### config.mk
export PLATFORM = asap7
export DESIGN_NAME = exp2_halve_pipe
export DESIGN_NICKNAME = d
export VERILOG_FILES = /design/src/rtl/exp2_halve_pipe.sv
export SDC_FILE = /design/constraint.sdc
export NUM_CORES = 1
export LEC_CHECK = 0
export ABC_AREA = 1
export BUFFER_PORTS_ARGS = -buffer_cell BUFx2_ASAP7_75t_R
export CAP_MARGIN = 15
export CORE_MARGIN = 1.2
export CORE_UTILIZATION = 45
export CORNER = TC
export DETAILED_ROUTE_END_ITERATION = 12
export GPL_TIMING_DRIVEN = 0
export PLACE_DENSITY = 0.76
export SYNTH_ARGS = -nofsm -noshare
export SYNTH_HDL_FRONTEND = slang
export SYNTH_SLANG_ARGS = --single-unit
### constraint.sdc
# times in ps, capacitances in fF
create_clock -name clk -period 239 [get_ports clk]
set_input_delay 0 -clock clk [delete_from_list [all_inputs] [get_ports clk]]
set_output_delay 0 -clock clk [all_outputs]
set_load 5 [all_outputs]
### src/rtl/exp2_halve_pipe.sv
// rtl/exp2_halve_pipe.sv - DEPTH-stage halving pipeline with sticky inexact flag, stall and occupancy
module exp2_halve_pipe #(
    parameter int W     = 100,
    parameter int DEPTH = 10,
    parameter int CW    = 4
) (
    input  logic          clk,
    input  logic          rst,
    input  logic [W-1:0]  __in0,
    input  logic          __in1,
    input  logic          __in2,
    output logic [W-1:0]  __out0,
    output logic          __out1,
    output logic          __out2,
    output logic [CW-1:0] __out3
);

    logic [W-1:0]     d [DEPTH];
    logic [DEPTH-1:0] v;
    logic [DEPTH-1:0] s;
    logic [CW-1:0]    occ;
    logic [CW-1:0]    occNext;

    // The last stage is consumed on every advancing edge, so entry and exit cancel.
    always_comb begin
        occNext = occ;
        case ({__in1, v[DEPTH-1]})
            2'b10:   occNext = occ + CW'(1);
            2'b01:   occNext = occ - CW'(1);
            default: occNext = occ;
        endcase
    end

    always_ff @(posedge clk) begin
        if (rst) begin
            for (int i = 0; i < DEPTH; i++) begin
                d[i] <= '0;
            end
            v   <= '0;
            s   <= '0;
            occ <= '0;
        end else if (!__in2) begin
            d[0] <= __in0 >> 1;
            s[0] <= __in0[0];
            v[0] <= __in1;
            for (int i = 1; i < DEPTH; i++) begin
                d[i] <= d[i-1] >> 1;
                s[i] <= s[i-1] | d[i-1][0];
                v[i] <= v[i-1];
            end
            occ <= occNext;
        end
    end

    assign __out0 = d[DEPTH-1];
    assign __out1 = v[DEPTH-1];
    assign __out2 = s[DEPTH-1];
    assign __out3 = occ;

endmodule

==> parameters.txt, run 1 <==
Parameter                              Value

Run status
  Run status    finished clean

Timing
  Max transition margin    75.4%
  Actual transition at the worst max-transition pin    78.7 ps
  Final count of negative-setup-slack endpoints    0
  Hold Violations, Final    0
  Min Clock Period, post-route    237 ps
  Count of final max-slew check failures    0
  Top achievable clock speed    ~4.2 GHz
  TNS Setup    0 ps
  Hold slack final    4.86 ps
  Final clock period utilization by the worst path    99.2%
  Setup Skew    11.3 ps

Synth
  Total of flip-flops plus latches after synthesis    969
  Average cell area after synthesis    0.155 um2
  Synth Instances    about 3200
  Area leader, netlist    DFFHQNx1_ASAP7_75t_R
  Post-synthesis sequential area ratio    57.4%
  Yosys warning total    1
  Cell types occupying the most area after synthesis    DFFHQNx1_ASAP7_75t_R 57%, AO22x2_ASAP7_75t_R 25%, INVx1_ASAP7_75t_R 8.6%, AO22x1_ASAP7_75t_R 2.8%, BUFx6f_ASAP7_75t_R 2.7%
  Syn Std Cell Area    492 um2
  Distinct cell type count after synthesis    18
  Fraction of post-synthesis cell area in the top cell type by area    ~57%

Global routing
  Pin count of the biggest net entering global routing    26
  GR Layer Usage M2    17.6%
  Total global-route track usage    8.03%
  Remaining Overflow, GRT    0
  Vias in the first global route    between 20000 and 30000
  First-pass GRT wire length    13200 um
  Global Route M4 Usage    2.16%
  Most heavily used metal layer in global routing    M2
  Global routing usage on M3    roughly 17%

Worst setup path
  Critical path origin    v[9]
  Launch instance of the worst register-to-register path    v[9]
  Worst path required time    334 ps
  Minimum setup slack among reg-to-reg paths    2 ps
  Data arrival time of the critical path    332 ps
  Slowest cell on crit path    DFFHQNx1_ASAP7_75t_R
  Worst R2R End    __out3[3]
  Type of the setup path with the least slack    reg -> reg
  Most repeated library cell on the critical path    BUFx2_ASAP7_75t_R
  Sequence of cells on the critical path    NOR2x2 > OAI21x1 > BUFx2 > BUFx2 > AOI21x1 > BUFx2 > AND2x2 > NOR2x1
  Worst setup SP type    flip-flop
  Longest individual stage delay on the worst path    70 ps
  Cell count of the worst reg-to-reg path    8
  Type of element capturing the critical path    flip-flop
  Highest net fanout along the worst path    4
  Capture point of the critical path    __out3[3]

Hold path
  Path class of the lowest-slack min-delay path    in -> reg
  Worst hold start    __in0[60]

Finish
  Number of nets in the finished design    4129
  Area growth from synthesis to final layout    17.6%
  Share of the core filled with cells in the final layout    53.7%
  Fraction of layout cells with a size suffix above 1    between 40 and 50%
  Antenna diode instance count    0

Placement
  GP Congestion    approximately 0.56
  Port buffer count    199
  Post-detailed-placement half-perimeter wirelength    6020 um

Route
  Iteration-0 DRC count of the detailed router    406
  Number of detailed-route iterations in the first pass    5
  Remaining DRCs    0
  Average wire per standard cell    1.93 um
  Count of vias placed by the detailed router    around 28000
  Total wirelength of the detailed-routed design    8430 um
  Vias per Instance    6.38
  Residual antenna-violating net count after detailed routing    0

CTS
  Clock net sink count    around 970
  TritonCTS Buffers    48
  Worst-Skew Late Latency    104 ps
  CTS tree    done
  CTS max path bufs    3
  Root Driver    BUFx8_ASAP7_75t_R
  Clock edge transition at the registers on the reported setup and hold paths    slightly above 20 ps
  H-tree depth reported by CTS    2

Die
  Placeable Area    1080 um2
  Core Rows    121
  Die boundary width    approximately 35 um
  Die height    35.5 um
  I/O pin cnt    210
  Die ar.    1260 um2
  Initial Util    approximately 46%

Power
  Pwr per Cell Area    14900 nW/um2
  Static leakage power    0.539 uW
  Maximum resistive drop on vdd    0.00721 V
  Power consumption    approximately 8600 uW

Run
  Max_cap viols    0
[where the power goes]
group | switching (uW) | internal [uW]
registers | 17.8 | 4880
clock network | 1570 | 1550
logic | 290 | 304
total | 1880 | 6730
[cell type report]
| class | count | area [um2] |
|---|---|---|
| Sequential cell | 969 | 283 |
| Multi-Input combinational cell | 999 | 143 |
| Clock inverter | 7 | 0.977 |
| Inverter | 973 | 42.6 |
| Tie cell | 10 | 0.437 |
| Fill cell | 4930 | 499 |
| Timing Repair Buffer | 799 | 58.3 |
| Clock buffer | 78 | 17.9 |
| Buffer | 224 | 24.3 |
| Tap cell | 303 | 8.84 |
[logic make-up (layout without fill, tap and decap cells)]
kind of cell	count (synthesis)	in the layout	synth area share (%)
fa+ha+maj	1	1	0.0415
other cells	1	10	0.00889
buf+inv	1197	2081	13.6
flops	969	969	57.4
simple gates	24	24	0.456
compound gates	974	974	28.5
[flip-flops by register name (all words and copies together) (netlist names)]
signal and count:
__out3 4, d 945, v 10, s 10
[Yosys cell counts, drive strengths merged]
master / number
AO21: 1
AO22: 965
OAI21: 3
BUF: 224
DFFHQN: 969
NOR2: 6
AND2: 4
TIELO: 1
NAND2: 12
NAND3: 2
INV: 973
FA: 1
AOI21: 2
OA21: 3
[metal layers]
layer	wire [um]	part of all wire (%)
M5	250	3.0
M4	646	7.7
M3	4190	50
M7	0	0
M2	3340	40
M6	0	0
[placed cells by master (no fill, tap or decap), drive strengths merged]
cell,n
INV,979
DFFHQN,969
TIELO,10
NOR2,6
BUF,1101
NAND2,12
OA21,3
AND2,4
AO21,1
CKINVDC,1
AOI21,2
NAND3,2
FA,1
AO22,965
OAI21,3
[worst max-delay path: cells and delay by family, from the launching register on]
kind	cells	cell delay, ps
and+or+nand+nor	3	60
AOI/OAI and AO/OA	2	29
buffers and inverters	3	66
DFF	1	70
[what timing repair did]
action,4_1_cts,5_1_grt
hold buffers,596,3
endpoints found under the setup margin,2,3
resized for setup,2,2
setup buffers,0,1
pin swaps,0,1
endpoints found under the hold margin,123,3
[per-stage QoR]
stage,std cells,setup WS (ps),instance area [um2]
floorplan,3175,4.12,492
global placement,3677,20.5,516
detailed placement,3677,18.2,516
CTS,4358,3.40,578
global route,4362,-4.58,579
finish,4362,1.96,579
[how the worst min path moves through the flow]
stage | cells past startpoint | end | slack (ps)
floorplan | 1 | d[0][0] | 9
global placement | 2 | d[0][67] | 26
detailed placement | 2 | d[0][82] | 26
CTS | 7 | d[0][58] | 0.3
global route | 7 | d[0][59] | 0.2
finish | 7 | d[0][59] | 5
Power figures use the tool's default switching activity.
==> run 2, diff against run 1 <==
- CORE_UTILIZATION: 45 -> 60
- PLACE_DENSITY: 0.76 -> 0.93
==> parameters.txt, run 2 (synthesis results as in run 1) <==
Parameter                              Value

Timing
  Hold slack final    5.64 ps
  Count of final max-slew check failures    0
  Final clock period utilization by the worst path    between 90% and 100%
  Final count of negative-setup-slack endpoints    0
  Setup Skew    11.0 ps
  Top achievable clock speed    4.24 GHz
  Actual transition at the worst max-transition pin    84.5 ps
  Hold Violations, Final    0
  Setup ws final    3.20 ps
  Max transition margin    73.6%
  Min Clock Period, post-route    about 240 ps

Worst setup path
  Worst path required time    331 ps
  Sequence of cells on the critical path    NOR2x1 > FAx1 > OA21x2 > NAND2x1 > BUFx2 > OAI21x1 > NOR2x1
  Category of cells accounting for the largest share of critical-path delay    flip-flops
  Most repeated library cell on the critical path    NOR2x1_ASAP7_75t_R
  Minimum setup slack among reg-to-reg paths    3 ps
  Worst Path Buf+Inv    1
  Type of element capturing the critical path    flip-flop
  Slowest cell on crit path    DFFHQNx1_ASAP7_75t_R
  Longest individual stage delay on the worst path    64 ps
  Type of the setup path with the least slack    reg -> reg
  Data arrival time of the critical path    328 ps
  Highest net fanout along the worst path    3
  Worst setup SP type    flip-flop

Power
  Maximum resistive drop on vdd    0.00739 V
  Pwr per Cell Area    roughly 15000 nW/um2
  Static leakage power    0.537 uW

Placement
  Port buffer count    a little under 200
  DP Worst Slack    17.4 ps
  Post-detailed-placement half-perimeter wirelength    5950 um
  GP Congestion    0.552

Global routing
  Total global-route track usage    between 10 and 15%
  Vias in the first global route    27800
  Remaining Overflow, GRT    0
  Pin count of the biggest net entering global routing    28
  First-pass GRT wire length    about 14000 um

Hold path
  Path class of the lowest-slack min-delay path    in -> reg

Die
  Initial Util    60.8%
  I/O pin cnt    210
  Die boundary width    roughly 31 um
  Core Rows    105
  Placeable Area    810 um2
  Die height    approximately 31 um
  Die ar.    between 900 and 1000 um2

Finish
  Number of flip-flops under the largest register name    945
  Biggest register    d
  Leading cell types in the layout, fill and taps excluded    970 x INVx1_ASAP7_75t_R, 969 x DFFHQNx1_ASAP7_75t_R, 859 x AO22x2_ASAP7_75t_R, 807 x BUFx2_ASAP7_75t_R, 106 x AO22x1_ASAP7_75t_R
  Most common cell after layout, fill and taps aside    INVx1_ASAP7_75t_R
  Number of nets in the finished design    4094
  Area growth from synthesis to final layout    17.0%
  Antenna diode instance count    0
  Fraction of layout cells with a size suffix above 1    48.2%
  Share of the core filled with cells in the final layout    71.1%
  Largest registers    d x945, s x10, v x10

CTS
  CTS tree    done
  Clock net sink count    slightly below 1000
  Root Driver    BUFx8_ASAP7_75t_R
  Worst-Skew Late Latency    101 ps
  CTS max path bufs    3
  TritonCTS Buffers    46
  H-tree depth reported by CTS    2
  Clock edge transition at the registers on the reported setup and hold paths    21 ps

Run
  Max_cap viols    0

Route
  Iteration-0 DRC count of the detailed router    520
  Average wire per standard cell    2.13 um
  Total wirelength of the detailed-routed design    9120 um
  Number of detailed-route iterations in the first pass    6
  Remaining DRCs    0
  Residual antenna-violating net count after detailed routing    0
  Vias per Instance    6.88
  Count of vias placed by the detailed router    29500

Run status
  Run status    finished clean
==> run 2: cell count changes in the layout (fill, tap and decap cells not counted) <==
| cell | delta |
|---|---|
| BUFx16f_ASAP7_75t_R | -2 |
| INVx6_ASAP7_75t_R | -1 |
| CKINVDCx5p33_ASAP7_75t_R | +1 |
| INVx1_ASAP7_75t_R | +1 |
| NOR2x1_ASAP7_75t_R | +1 |
| CKINVDCx6p67_ASAP7_75t_R | +1 |
| INVx2_ASAP7_75t_R | -1 |
| BUFx2_ASAP7_75t_R | -41 |
| BUFx24_ASAP7_75t_R | +1 |
| NOR2x2_ASAP7_75t_R | -1 |
| BUFx10_ASAP7_75t_R | +5 |
| INVx8_ASAP7_75t_R | -1 |
| BUFx4f_ASAP7_75t_R | -1 |
| INVx3_ASAP7_75t_R | +1 |
==> run 2: worst min-delay path: cells and delay by family <==
family	cells	cell delay [ps]
compound gates	1	20
buf+inv	6	102
==> run 2: where the power goes <==
part	switching (uW)	internal [uW]	leakage (uW)	total, uW
registers	20.2	4870	0.213	4890
clock network	1570	1580	0.0286	3150
logic	294	297	0.295	592
==> run 2: cell type report <==
cell class	count	area, um2
Clock inverter	8	1.46
Timing Repair Buffer	766	55.9
Tap cell	263	7.67
Clock buffer	73	18.1
Sequential cell	969	283
Tie cell	10	0.437
Buffer	224	24.3
Inverter	973	42.6
Fill cell	3112	234
Multi-Input combinational cell	999	143
==> run 2: timing repair <==
action,in CTS,in global routing
gates resized for setup,0,2
endpoints found under the hold margin,123,1
endpoints found under the setup margin,0,3
hold buffers,565,1
setup buffers,0,1
==> run 2: routing by layer <==
| layer | up-vias | global-route usage (%) | wire length (um) |
|---|---|---|---|
| M1 | 11900 | - | - |
| M2 | 15700 | 22.4 | 3040 |
| M3 | 1504 | 25.6 | 4760 |
| M4 | 354 | 2.20 | 786 |
| M5 | 7 | 4.04 | 522 |
| M6 | 5 | 0.0193 | 1 |
| M7 | - | 0.144 | 14 |
==> run 2: final timing paths <==
kind                                start        end  depth (start not counted)
worst max-delay path                 v[9]  __out3[2]                          7
worst min-delay path            __in0[99]   d[0][98]                          7
worst max register to register       v[9]  __out3[2]                          7
worst min register to register   d[1][79]   d[2][78]                          2
==> run 2: stage by stage <==
step	instances	total power (uW)	cell area [um2]	TNS [ps]
after global placement	3637	5480	515	0
after detailed placement	3637	5490	515	0
after global routing	4285	8760	576	-0.0195
final	4285	8630	576	0
after floorplan	3175	5390	492	0
after CTS	4283	8610	575	0
==> run 3, diff against run 2 <==
- PLACE_DENSITY: 0.93 -> 0.84
==> parameters.txt, run 3 (synthesis results as in run 1) <==
Parameter                              Value

Run status
  Run status    finished clean

Placement
  Placed Instances    3637
  Post-detailed-placement half-perimeter wirelength    5680 um
  Port buffer count    199
  Placed cell areas    515 um2
  DP Worst Slack    19.8 ps
  GP Congestion    around 0.54

CTS
  Worst-Skew Late Latency    about 100 ps
  H-tree depth reported by CTS    2
  Clock edge transition at the registers on the reported setup and hold paths    21 ps
  CTS max path bufs    3
  CTS tree    done
  TritonCTS Buffers    between 40 and 50
  Number of setup buffers added after CTS    0
  Root Driver    BUFx8_ASAP7_75t_R
  Clock net sink count    969

Timing
  Max transition margin    74.9%
  Actual transition at the worst max-transition pin    80.3 ps
  Hold Violations, Final    0
  Min Clock Period, post-route    approximately 230 ps
  Final clock period utilization by the worst path    96.4%
  RSZ-0062 raised after global routing    false
  Count of final max-slew check failures    0
  TNS Setup    0 ps
  Top achievable clock speed    4.34 GHz
  Setup Skew    11.4 ps
  Final count of negative-setup-slack endpoints    0
  Setup ws final    8.49 ps

Global routing
  Remaining Overflow, GRT    0
  Vias in the first global route    26700
  Pin count of the biggest net entering global routing    26
  First-pass GRT wire length    roughly 13000 um
  Total global-route track usage    10.5%

Power
  Pwr per Cell Area    15100 nW/um2
  Internal power component    6870 uW
  Maximum resistive drop on vdd    about 0.0073 V
  Switching power    1860 uW
  Relative contribution of combinational cells to total power    around 7%
  Power consumption    8730 uW
  Relative contribution of the clock network to total power    37.2%
  Fraction of power spent switching nets    21.3%
  Static leakage power    between 0.5 and 0.6 uW
  Part of the power in registers    around 56%

Worst setup path
  Longest individual stage delay on the worst path    61 ps
  Worst Path Buf+Inv    1
  Worst setup SP type    flip-flop
  Category of cells accounting for the largest share of critical-path delay    flip-flops
  Worst R2R End    __out3[2]
  Type of element capturing the critical path    flip-flop
  Data arrival time of the critical path    315 ps
  Cell count of the worst reg-to-reg path    7
  Minimum setup slack among reg-to-reg paths    8 ps
  Type of the setup path with the least slack    reg -> reg
  Launch instance of the worst register-to-register path    v[9]
  Worst path required time    324 ps
  Highest net fanout along the worst path    3
  Most repeated library cell on the critical path    NOR2x1_ASAP7_75t_R
  Sequence of cells on the critical path    NOR2x1 > FAx1 > OA21x2 > NAND2x1 > OAI21x1 > BUFx2 > NOR2x1
  Slowest cell on crit path    DFFHQNx1_ASAP7_75t_R

Route
  Residual antenna-violating net count after detailed routing    0
  Total wirelength of the detailed-routed design    between 8000 and 9000 um
  Iteration-0 DRC count of the detailed router    around 470
  Vias per Instance    about 6.7
  Remaining DRCs    0
  Number of detailed-route iterations in the first pass    4
  Count of vias placed by the detailed router    28700
  Average wire per standard cell    1.97 um

Finish
  Number of standard cells in the final layout excluding fillers    4300
  Area growth from synthesis to final layout    17.2%
  Number of nets in the finished design    between 4000 and 5000
  Most common cell after layout, fill and taps aside    INVx1_ASAP7_75t_R
  Number of flip-flops under the largest register name    ~950
  Fraction of layout cells with a size suffix above 1    48.4%
  Leading cell types in the layout, fill and taps excluded    970 x INVx1_ASAP7_75t_R, 969 x DFFHQNx1_ASAP7_75t_R, 859 x AO22x2_ASAP7_75t_R, 822 x BUFx2_ASAP7_75t_R, 106 x AO22x1_ASAP7_75t_R
  Largest registers    d x945, s x10, v x10
  Antenna diode instance count    0
  Biggest register    d
  Fin area    577 um2

Die
  Placeable Area    810 um2
  Initial Util    60.8%
  Die ar.    ~960 um2
  I/O pin cnt    210
  Core Rows    105
  Die boundary width    31.0 um
  Die height    31.0 um

Run
  Max_cap viols    0

Hold path
  Hold path endpoint    d[0][58]
  Worst hold start    __in0[59]
  Instance count along the most critical hold path    7
  Path class of the lowest-slack min-delay path    in -> reg
==> run 3: cell count changes in the layout (fill, tap and decap cells not counted), moves of 2 or more <==
| cell | change |
|---|---|
| INVx3_ASAP7_75t_R | +2 |
| CKINVDCx5p33_ASAP7_75t_R | -2 |
| BUFx4f_ASAP7_75t_R | -2 |
| BUFx10_ASAP7_75t_R | +3 |
| BUFx16f_ASAP7_75t_R | +2 |
| BUFx2_ASAP7_75t_R | +15 |
==> run 3: power groups by stage <==
stage,clock network (uW),logic [uW],registers [uW]
floorplan,0,329,5070
global placement,0,412,5070
detailed placement,0,418,5070
CTS,3250,579,4910
global route,3370,617,4890
finish,3250,592,4900
==> run 3: per-stage QoR <==
| stage | utilization (%) | hold slack (ps) |
|---|---|---|
| 2_1_floorplan | - | 8.61 |
| 3_3_place_gp | 63.6 | 25.5 |
| 3_5_place_dp | 63.6 | 25.6 |
| 4_1_cts | 71.2 | 0.122 |
| 5_1_grt | 71.2 | 2.77 |
| 6_report | 71.2 | 6.89 |
==> run 3: how the worst max path moves through the flow <==
stage / cells past startpoint / slack (ps) / endpoint / from
floorplan: 6 / 4 / __out3[2] / __out3[1]
global placement: 6 / 23 / __out3[2] / __out3[1]
detailed placement: 6 / 20 / __out3[2] / __out3[1]
CTS: 2 / 1 / __out3[1] / __out3[1]
global route: 7 / 3 / __out3[2] / v[9]
finish: 7 / 8 / __out3[2] / v[9]
==> run 3: what timing repair did <==
item,4_1_cts,5_1_grt
setup endpoints to repair,0,2
endpoints found under the hold margin,123,0
hold buffers,582,0
gates resized for setup,0,2
==> run 3: layer usage <==
metal / wire, um / global-route usage [%] / vias to the layer above
M7: 0 / 0 / -
M6: 0 / 0 / 0
M5: 303 / 2.44 / 2
M4: 679 / 2.25 / 257
M3: 4370 / 23.5 / 1272
M2: 3130 / 22.6 / 15200
M1: - / - / 11900
==> run 3: area by class of cell <==
cell class | instances | area [um2]
buffer | 224 | 24.3
clock buffer | 76 | 19.4
clock inverter | 5 | 0.365
fill | 3398 | 233
inverter | 973 | 42.6
multi-input combinational | 999 | 143
sequential | 969 | 283
tap | 263 | 7.67
tie | 10 | 0.437
timing repair buffer | 781 | 56.9
==> run 3: tightest hold or removal path, stage by stage <==
cell,delay (ps)
BUFx2_ASAP7_75t_R,15
BUFx2_ASAP7_75t_R,17
BUFx2_ASAP7_75t_R,17
BUFx2_ASAP7_75t_R,18
BUFx2_ASAP7_75t_R,18
AO22x2_ASAP7_75t_R,20
BUFx2_ASAP7_75t_R,17
